$ cat config.mk
export PLATFORM = ihp-sg13g2
export DESIGN_NAME = updown_counter
export DESIGN_NICKNAME = d
export VERILOG_FILES = /design/src/rtl/alu_counter_pkg.sv /design/src/rtl/toggle_cell.sv /design/src/rtl/updown_counter.sv
export SDC_FILE = /design/constraint.sdc
export NUM_CORES = 1
export LEC_CHECK = 0
export ABC_AREA = 1
export BUFFER_PORTS_ARGS = -buffer_cell sg13g2_buf_4
export CAP_MARGIN = 30
export CORE_AREA = 22 22 85 88
export CTS_BUF_LIST = sg13g2_buf_4
export DETAILED_ROUTE_END_ITERATION = 12
export DIE_AREA = 0 0 107 110
export GPL_ROUTABILITY_DRIVEN = 0
export PLACE_DENSITY = 0.52
export SYNTH_ARGS = -nofsm -noshare
export SYNTH_HDL_FRONTEND = slang
export SYNTH_SLANG_ARGS = --single-unit
export TNS_END_PERCENT = 30
$ cat constraint.sdc
create_clock -name clk -period 2.15 [get_ports clk]
set_input_delay 0.215 -clock clk [delete_from_list [all_inputs] [get_ports clk]]
set_output_delay 0.215 -clock clk [all_outputs]
set_load 0.005 [all_outputs]
$ cat src/rtl/alu_counter_pkg.sv
// Shared constants for the counter slice: saturation modes, default width,
// and the per-edge operation decode used by updown_counter.
package alu_counter_pkg;

  localparam int MODE_WRAP     = 0;
  localparam int MODE_SAT      = 1;
  localparam int DEFAULT_WIDTH = 8;

  typedef enum logic [1:0] {
    OP_HOLD  = 2'd0,
    OP_CLR   = 2'd1,
    OP_LOAD  = 2'd2,
    OP_COUNT = 2'd3
  } op_e;

  // Resolve the per-edge operation: clear beats load, load beats count.
  function automatic op_e decode_op(input logic clr, input logic load, input logic en);
    if (clr)       return OP_CLR;
    else if (load) return OP_LOAD;
    else if (en)   return OP_COUNT;
    else           return OP_HOLD;
  endfunction

endpackage

$ cat src/rtl/toggle_cell.sv
// One bit of the count register: a toggle flop with a synchronous load
// that overrides the toggle, and an asynchronous active-low reset to 0.
module toggle_cell (
  input  logic clk,
  input  logic resetn,
  input  logic ld_val,
  input  logic ld,
  input  logic tgl,
  output logic q
);

  always_ff @(posedge clk or negedge resetn) begin
    if (!resetn)   q <= 1'b0;
    else if (ld)   q <= ld_val;
    else if (tgl)  q <= ~q;
  end

endmodule

$ cat src/rtl/updown_counter.sv
// Up/down counter with programmable modulus, wrap or saturate at the bounds,
// combinational terminal count and a registered one-cycle boundary pulse.
module updown_counter
  import alu_counter_pkg::*;
#(
  parameter int              WIDTH     = DEFAULT_WIDTH,
  parameter longint unsigned MAX_VALUE = (64'd1 << WIDTH) - 64'd1,
  parameter int              SATURATE  = MODE_WRAP
) (
  input  logic             clk,
  input  logic             resetn,
  input  logic             clr,
  input  logic             load,
  input  logic [WIDTH-1:0] din,
  input  logic             en,
  input  logic             up,
  output logic [WIDTH-1:0] q,
  output logic             tc,
  output logic             ovf
);

  if (WIDTH < 2 || WIDTH > 32) begin : g_bad_width
    $error("updown_counter: WIDTH %0d outside 2..32", WIDTH);
  end
  if (MAX_VALUE < 64'd1 || MAX_VALUE > ((64'd1 << WIDTH) - 64'd1)) begin : g_bad_max
    $error("updown_counter: MAX_VALUE %0d outside 1..2**WIDTH-1", MAX_VALUE);
  end

  localparam logic [WIDTH-1:0] MAXV = MAX_VALUE[WIDTH-1:0];

  op_e              op;
  logic             at_max;
  logic             at_min;
  logic             boundary;
  logic [WIDTH-1:0] carry;
  logic [WIDTH-1:0] ld_value;
  logic [WIDTH-1:0] tgl;
  logic             ld_all;
  logic             ones;
  logic             zeros;

  assign op       = decode_op(clr, load, en);
  assign at_max   = (q == MAXV);
  assign at_min   = (q == '0);
  assign tc       = en & ((up & at_max) | (~up & at_min));
  assign boundary = (op == OP_COUNT) & tc;

  // Bit i toggles when every lower bit is 1 (counting up) or 0 (counting down).
  always_comb begin
    ones  = 1'b1;
    zeros = 1'b1;
    carry = '0;
    for (int i = 0; i < WIDTH; i++) begin
      carry[i] = up ? ones : zeros;
      ones     = ones & q[i];
      zeros    = zeros & ~q[i];
    end
  end

  // Wrap uses the load path since the modulus need not be a power of two.
  always_comb begin
    ld_all   = 1'b0;
    ld_value = '0;
    tgl      = '0;
    case (op)
      OP_CLR: begin
        ld_all   = 1'b1;
        ld_value = '0;
      end
      OP_LOAD: begin
        ld_all   = 1'b1;
        ld_value = (din > MAXV) ? MAXV : din;
      end
      OP_COUNT: begin
        if (boundary) begin
          if (SATURATE == MODE_WRAP) begin
            ld_all   = 1'b1;
            ld_value = up ? '0 : MAXV;
          end
        end else begin
          tgl = carry;
        end
      end
      default: begin
        ld_all = 1'b0;
      end
    endcase
  end

  for (genvar i = 0; i < WIDTH; i++) begin : g_bit
    toggle_cell u_cell (
      .clk    (clk),
      .resetn (resetn),
      .ld_val (ld_value[i]),
      .ld     (ld_all),
      .tgl    (tgl[i]),
      .q      (q[i])
    );
  end

  always_ff @(posedge clk or negedge resetn) begin
    if (!resetn) ovf <= 1'b0;
    else         ovf <= boundary;
  end

endmodule

# Word level (Yosys, flattened, before mapping)
# Cells that the tools add are included.
[classes]
n_reduce_logical = 10
n_eq_ne = 4
n_mux = 33
n_bitwise = 26
[op_table]
columns = ["op", "count"]
rows = [
  ["$mux W8", 4],
  ["$mux W1", 24],
  ["$and A1 B1 Y1", 16],
  ["$pmux W8 S2", 1],
  ["$reduce_bool A2 Y1", 8],
  ["$not A1 Y1", 9],
  ["$eq A8 B8 Y1 const B", 1],
  ["$logic_not A8 Y1", 1],
  ["$mux W2", 3],
  ["$eq A2 B2 Y1 const B", 2],
  ["$eq A2 B1 Y1 const B", 1],
  ["$pmux W1 S2", 1],
  ["$reduce_or A2 Y1", 1],
  ["$or A1 B1 Y1", 1],
]
[word_totals]
register_bits = 9
inputBits = 14

# Depth between registers and ports, before layout
# Gate-level depths: netlist of the first run.
[logic_depth]
depth_word = 12
mapped_depth = 11
mapped_depth_nobuf = 10

# By module
# From an unflattened synthesis of the first run, not the netlist that was laid out.
[unflattened]
hier_cells = 103
area_unflattened_um2 = 1228.3
[by_module_without_submodules]
columns = ["mod", "area_each_um2", "cells_each", "seq_area_each_um2", "n_inst"]
rows = [
  ["toggle_cell", 85.3, 5, 49.0, 8],
  ["updown_counter", 546.1, 63, 49.0, 1],
]

# Worst setup path before layout of the first run
# Ideal clock, no wire load.
[synth_timing]
path_kind = "flip-flop to flip-flop"
from = "register g_bit[0].u_cell.q"
to = "register g_bit[7].u_cell.q"
synth_period_minus_slack_ns = 1.221
arrival_time_ns = 1.103
path_stages_with_launch = 12
path_slack_ns = 0.929
path_cell_list = "dfrbpq_1 nor2_2 nand4_1 nor3_2 nand2_2 nand2_2 nand3_1 nand2_2 buf_8 nor2_2 nand2_1 nor2b_2"
[synth_via]
elab_chain_cells = 11
elab_cells_between_ends = 29
cone_classes = "1 x eq/ne; 8 x mux; 18 x bitwise; 2 x reduce/logical"
[synth_rtl]
columns = ["item", "line", "rtl"]
rows = [
  ["start: declaration", "toggle_cell.sv:9", "output logic q"],
  ["start signal: assignment", "toggle_cell.sv:14", "else if (ld) q <= ld_val;"],
  ["start signal: assignment", "toggle_cell.sv:15", "else if (tgl) q <= ~q;"],
  ["$not A1 Y1", "updown_counter.sv:56", "zeros = zeros & ~q[i];"],
  ["$and A1 B1 Y1 (6 in a row)", "updown_counter.sv:56", ""],
  ["$mux W1", "updown_counter.sv:54", "carry[i] = up ? ones : zeros;"],
  ["$mux W8", "updown_counter.sv:75", "if (boundary) begin"],
  ["$mux W8", "updown_counter.sv:65", "case (op)"],
  ["$reduce_bool A2 Y1 (no line)", "-", ""],
  ["end signal: assignment", "toggle_cell.sv:14", ""],
  ["end signal: assignment", "toggle_cell.sv:15", ""],
  ["end: declaration", "toggle_cell.sv:9", ""],
]
# Several ways; a longest one is shown, not always the timed one.
# A chain may end at the register's enable or synchronous reset.

# Worst setup path in the final report of the first run
[layout_timing]
from = "register g_bit[0].u_cell.q"
to = "register g_bit[5].u_cell.q"
[layout_via]
elab_chain_cells = 9
elab_cells_between_ends = 25
cone_classes = "1 x eq/ne; 8 x mux; 14 x bitwise; 2 x reduce/logical"
[layout_rtl]
columns = ["item", "line"]
rows = [
  ["branches (longest 9 deep; another with $eq A8 B8 Y1)", "-"],
  ["end signal: assignment", "toggle_cell.sv:14"],
  ["end signal: assignment", "toggle_cell.sv:15"],
  ["end: declaration", "toggle_cell.sv:9"],
]
# Several ways; the timed one is not identified.

==> results of run 1 <==
-- flip-flops by register name, summed over array words and instances (netlist names) --
| name | cells |
|---|---|
| g_bit.u_cell.q | 8 |
| ovf | 1 |
-- cell families after synthesis --
| group | after synthesis |
|---|---|
| AND/OR/NAND/NOR | 70 |
| AO/OA/AOI/OAI | 16 |
| flip-flops | 9 |
| buffers and inverters | 23 |
-- metrics by stage --
step	hold slack [ns]	instances	power (mW)	utilization [%]	cell area [sq um]
2_1_floorplan	0.312	118	0.313	-	1350
3_3_place_gp	0.356	134	0.355	40.0	1610
3_5_place_dp	0.379	134	0.356	40.0	1610
4_1_cts	0.228	138	0.454	41.2	1660
5_1_grt	0.226	138	0.473	41.2	1660
6_report	0.233	138	0.447	41.2	1660
-- cell type report --
type,count,area [sq um],area share [%]
Sequential cell,9,441,26.5
Clock buffer,3,43.5,2.62
Inverter,13,72.6,4.36
Multi-Input combinational cell,86,746,44.8
Clock inverter,1,5.44,0.327
Timing Repair Buffer,26,356,21.4
-- worst min path at each step --
stage,start,endpoint,slack [ns],cells after the start
2_1_floorplan,resetn,g_bit[0].u_cell.q,0.31,0
3_3_place_gp,g_bit[0].u_cell.q,g_bit[0].u_cell.q,0.36,2
3_5_place_dp,g_bit[0].u_cell.q,g_bit[0].u_cell.q,0.38,2
4_1_cts,resetn,g_bit[0].u_cell.q,0.23,1
5_1_grt,resetn,g_bit[0].u_cell.q,0.23,1
6_report,resetn,g_bit[0].u_cell.q,0.23,1
-- where the power goes --
| part | internal, mW | total (mW) | switching (mW) |
|---|---|---|---|
| Combinational | 0.0502 | 0.0933 | 0.0431 |
| Clock | 0.0526 | 0.0956 | 0.0428 |
| Sequential | 0.245 | 0.258 | 0.0122 |
| Total | 0.348 | 0.447 | 0.0981 |
-- cell usage in the layout (no fill, tap or decap), drive strengths merged --
master / n
nor2b: 10
nand3: 3
nand2: 27
nand2b: 1
nor3: 3
nor2: 23
buf: 29
dfrbpq: 9
nand4: 3
a21oi: 16
inv: 14
-- worst register-to-register path, stage by stage, from the launching register on --
cell,delay [ns]
dfrbpq_1,0.25
nand3_1,0.18
nor3_2,0.12
nand4_1,0.17
nand2_1,0.07
nand3_1,0.14
nand2_2,0.12
buf_1,0.18
nor2_1,0.06
nand2b_1,0.04
nor2b_1,0.08
-- metal layers --
| metal | wire length (um) | vias up | part of all wire (%) | global-route usage, % |
|---|---|---|---|---|
| Metal1 | - | 413 | - | - |
| Metal2 | 1600 | 311 | 56 | 9.56 |
| Metal4 | 61 | 0 | 2.1 | 0 |
| Metal5 | 0 | - | 0 | 0 |
| Metal3 | 1180 | 13 | 42 | 5.54 |
==> flow_summary.ini, run 1 <==
[outcome]
status = finished, final reports clean

[synth]
synth_most_common_cell = nand2_1
seq_area_frac_synth_pct = 32.7
synth_top_cell_area_share_pct = 32.7
synth_comb_area_leader = simple AND/OR/NAND/NOR gates
ys.flop_type = dfrbpq_1
syn_nets = 132
synth_compound_area_share_pct = 10.8
syn-cell-area_sq_um = 1350
synth_xor_area_share_pct = 0
synth_area_leaders = dfrbpq_1, nand2_1, a21oi_1
syn_avg_cell_area_sq_um = 11.4
synth_cell_type_count = 17
synth.largest_area_cell = dfrbpq_1
synth-seq-cells = 9
synth-simple-area-share_pct = 44.5
netlist_instances = 118
yosys_warnings = 1
synth_common_cells = nand2_1, nor2_1, a21oi_1
synthMuxAreaShare_pct = 0

[place]
io_buffers = 23
pre_cts_ws_ns = 0.590
dp_hpwl_um = 2370

[global_route]
antenna_found_initial = 0
grt_pass1_vias = 767
grt_use_total_pct = 3.67
grt_overflow = 0
grt_max_degree = 9
grt_pass1_wl_um = 4670

[clock_network]
max-clock-path-buffers = 2
cts_tree = built
cts_sinks = 9
ctsHtreeMaxLevel = 1
cts-resized-gates = 0
clock_latency_ns = 0.17
cts_buffers = 3
postCtsSetupBuffers = 0
hold_buffers = 0
cts_root_buf = buf_4
clk_pin_slew_ns = 0.04

[setup_path]
cp_cell_sequence = nand3_1 > nor3_2 > nand4_1 > nand2_1 > nand3_1 > nand2_2 > buf_1 > nor2_1 > nand2b_1 > nor2b_1
path_common_cell = nand3_1
critPathArrivalTime_ns = 1.57
crit_family = simple AND/OR/NAND/NOR gates
timing.rr.start = g_bit[0].u_cell.q
r2r_cells = 10
max_stage_delay_ns = 0.25
cp_data_required_time_ns = 2.20
setup.worst_path.start_class = flop
worstSetupEndpointType = flop
startpoint = g_bit[0].u_cell.q
path_class = reg -> reg
crit_path_max_fanout = 8
rr_endpoint = g_bit[5].u_cell.q
cp.depth = 10
regToRegSetupSlack_ns = 0.63
endpoint = g_bit[5].u_cell.q
crit_slowest_cell = dfrbpq_1
worst-path-buf-inv = 1

[sta]
rsz0062_at_grt = false
clock_skew_ns = 0.00193
finalSetupTns_ns = 0
setup_violations = 0
setup_ws_ns = 0.629
hold_violations = 0
max_clock_freq_mhz = 657
drv_fanout = 0
period_needed_ns = 1.52
worst-slew-pin-transition_ns = 0.394
slew_violations = 0
period_share_pct = 70.8
max_slew_margin_pct = 84.3

[drt]
vias = 737
postRouteAntennaNets = 0
drt-initial-drc-count = 37
routed_wl_um = 2850
via_per_inst = 5.34
wl_per_cell_um = 20.6
drt_pass1_iterations = 4
drc = 0

[die]
dieArea_sq_um = 11800
die_w_um = 107
coreArea_sq_um = 4040
row_count = 17
initial_core_util_pct = 33.4
well_tap_count = 0
die_y_um = 110
io_pins = 24

[pwr]
power_density_nw_per_um2 = 268
p_leak_nw = 156
peakVddDrop_mv = 3.24

[final_layout]
drive_gt1_share_pct = 28.3
antennaDiodeCount = 0
nNetsFinal = 153
fillers = 277
area_growth_pct = 23.4

[min_path]
min_path_type = in -> async

[run]
drv_cap = 0
(Power assumes the default switching activity.)
==> inputs of run 2 (changes only) <==
--- a/config.mk
+++ b/config.mk
@@ -5,7 +5,7 @@
 export SDC_FILE = /design/constraint.sdc
 export NUM_CORES = 1
 export LEC_CHECK = 0
-export ABC_AREA = 1
+export ABC_AREA = 0
 export BUFFER_PORTS_ARGS = -buffer_cell sg13g2_buf_4
 export CAP_MARGIN = 30
 export CORE_AREA = 22 22 85 88
@@ -13,7 +13,7 @@
 export DETAILED_ROUTE_END_ITERATION = 12
 export DIE_AREA = 0 0 107 110
 export GPL_ROUTABILITY_DRIVEN = 0
-export PLACE_DENSITY = 0.52
+export PLACE_DENSITY = 0.59
 export SYNTH_ARGS = -nofsm -noshare
 export SYNTH_HDL_FRONTEND = slang
 export SYNTH_SLANG_ARGS = --single-unit
==> constraint.sdc (replaced) <==
create_clock -name clk -period 1.2 [get_ports clk]
set_input_delay 0.12 -clock clk [delete_from_list [all_inputs] [get_ports clk]]
set_output_delay 0.12 -clock clk [all_outputs]
set_load 0.005 [all_outputs]
==> run 2 against run 1 <==
  * Worst hold slack lost 0.13 ns
  * Power grew 85%
  * Non-clock buffer count grew 19
  * Flip-flop and latch count is the same
  * Synthesized area grew 12%
  * Final cell count grew 9.4%
  * Sequential share of layout area shrank 3.2 points
  * Sequential power grew 77%
  * Register-to-register slack lost 0.57 ns
  * Die area is the same
  * Clock skew grew 0.00099 ns
  * Critical endpoint is now tc
==> flow_summary.ini, run 2 <==
[final_layout]
mostFrequentLayoutCells = buf_4, buf_1, o21ai_1
fin_util_pct = 47.9
drive_gt1_share_pct = 24.5
reg_top3 = g_bit.u_cell.q x8, ovf x1
largest_register = g_bit.u_cell.q
antennaDiodeCount = 0
area_growth_pct = 28.3
nNetsFinal = 166
final_common_cell = buf_4
largest_reg_flops = 8

[global_route]
antenna_found_initial = 0
grt_use_total_pct = 4.49
grt_pass1_wl_um = 5800
grt_max_degree = 9
grt_pass1_vias = 916
grt_overflow = 0

[synth]
synth_top_cell_area_share_pct = 29.2
seq_area_frac_synth_pct = 29.2
netlist_instances = 117
syn_nets = 131
syn-cell-area_sq_um = 1510
synth_cell_type_count = 30
synth_most_common_cell = buf_1
synthMuxAreaShare_pct = 2.41
synth-seq-cells = 9
synth_common_cells = buf_1, o21ai_1, nand2_1
synth.largest_area_cell = dfrbpq_1
synth_xor_area_share_pct = 1.93
ys.flop_type = dfrbpq_1
synth_comb_area_leader = simple AND/OR/NAND/NOR gates
synth_compound_area_share_pct = 19.7
synth-simple-area-share_pct = 35.6
yosys_warnings = 1
syn_avg_cell_area_sq_um = 12.9
synth_area_leaders = dfrbpq_1, o21ai_1, buf_1

[sta]
period_needed_ns = 1.15
setup_violations = 0
max_clock_freq_mhz = 866
period_share_pct = 96.2
setup_ws_ns = 0.0458
hold_violations = 0
drv_fanout = 0
slew_violations = 0
worst-slew-pin-transition_ns = 0.210
max_slew_margin_pct = 91.6
clock_skew_ns = 0.00292

[clock_network]
clock_latency_ns = 0.17
max-clock-path-buffers = 2
hold_buffers = 0
ctsHtreeMaxLevel = 1
clk_pin_slew_ns = 0.04
cts_sinks = 9
cts_root_buf = buf_4
cts_tree = built
cts_buffers = 3

[place]
dp_hpwl_um = 2940
io_buffers = 23
pre_cts_ws_ns = 0.0155

[drt]
via_per_inst = 6.38
wl_per_cell_um = 24.7
postRouteAntennaNets = 0
top_layer = Metal4
wl_metal2_um = 2020
drc = 0
vias = 963
routed_wl_um = 3730
drt_pass1_iterations = 4
metal4_length_um = 136
wl_metal3_um = 1570
drt-initial-drc-count = 70

[run]
drv_cap = 0

[setup_path]
crit_slowest_cell = dfrbpq_2
max_stage_delay_ns = 0.21
path_class = reg -> out
critPathArrivalTime_ns = 1.03
worstSetupEndpointType = primary output
timing.rr.start = g_bit[2].u_cell.q
setup.worst_path.start_class = flop
crit_path_max_fanout = 4
cp_data_required_time_ns = 1.08
cp_cell_sequence = nand4_1 > or3_1 > and2_2 > buf_1 > inv_1 > buf_4
startpoint = g_bit[2].u_cell.q

[pwr]
power_density_nw_per_um2 = 427
p_leak_nw = 143
peakVddDrop_mv = 2.18

[die]
well_tap_count = 0
row_count = 17
io_pins = 24
dieArea_sq_um = 11800
initial_core_util_pct = 37.3
coreArea_sq_um = 4040
die_w_um = 107
die_y_um = 110

[outcome]
status = finished, final reports clean

[min_path]
hp-start = din[7]
min_path_type = in -> reg
## run 2: cell types whose count changed in the layout (fill, tap and decap cells not counted), sizes merged, moves of 4 or more
cell    before  now
a21o         0    4
a21oi       16    4
a22oi        0    7
buf         29   48
inv         14    6
nand2       27   10
nand2b       1    8
nor2        23    7
nor2b       10    2
o21ai        0   11
## run 2: layout make-up
type                            instances  area (sq um)
Fill cell                             250          2110
Multi-Input combinational cell         88           914
Timing Repair Buffer                   45           494
Sequential cell                         9           450
Clock buffer                            3          43.5
Inverter                                5          27.2
Clock inverter                          1          5.44
## run 2: kinds of logic after synthesis
kind of cell / Yosys count
buf+inv: 20
flops: 9
mux: 2
compound gates: 28
xor+xnor: 2
simple gates: 56
## run 2: power breakdown
part | switching [mW] | internal (mW)
Sequential | 0.0205 | 0.437
Combinational | 0.0951 | 0.103
Clock | 0.0756 | 0.0943
Total | 0.191 | 0.634
## run 2: timing repair
item,CTS,global route
setup buffers,3,2
endpoints found under the setup margin,1,2
pin swaps,2,4
gates resized for setup,7,1
## run 2: worst max-delay path, delay by kind of cell (launching register included)
family                 cells  cell delay [ns]
buffers and inverters      3             0.21
AND/OR/NAND/NOR            3             0.45
flip-flops                 1             0.21
## run 2: worst paths after layout
kind	cells past startpoint	slack, ns	endpoint
max reg2reg	6	0.06	g_bit[5].u_cell.q
max in group asynchronous	2	0.82	g_bit[5].u_cell.q
min in group asynchronous	1	0.14	ovf
min	3	0.10	g_bit[7].u_cell.q
min reg2reg	2	0.38	g_bit[7].u_cell.q
max	6	0.05	tc
## run 2: layer usage
metal	vias to the layer above	GRT usage (%)
Metal1	485	-
Metal2	438	11.7
Metal3	40	6.78
Metal4	0	0
Metal5	-	0
## run 2: metrics by stage
step                      setup TNS (ns)  hold slack [ns]  power (mW)  std cells  cell area (sq um)
after floorplan                        0            0.216       0.565        117               1510
after global placement                 0            0.285       0.644        142               1830
after detailed placement               0            0.285       0.646        142               1830
after CTS                              0            0.102       0.827        149               1920
after global routing            -0.00438            0.109       0.861        151               1930
final                                  0            0.105       0.825        151               1930
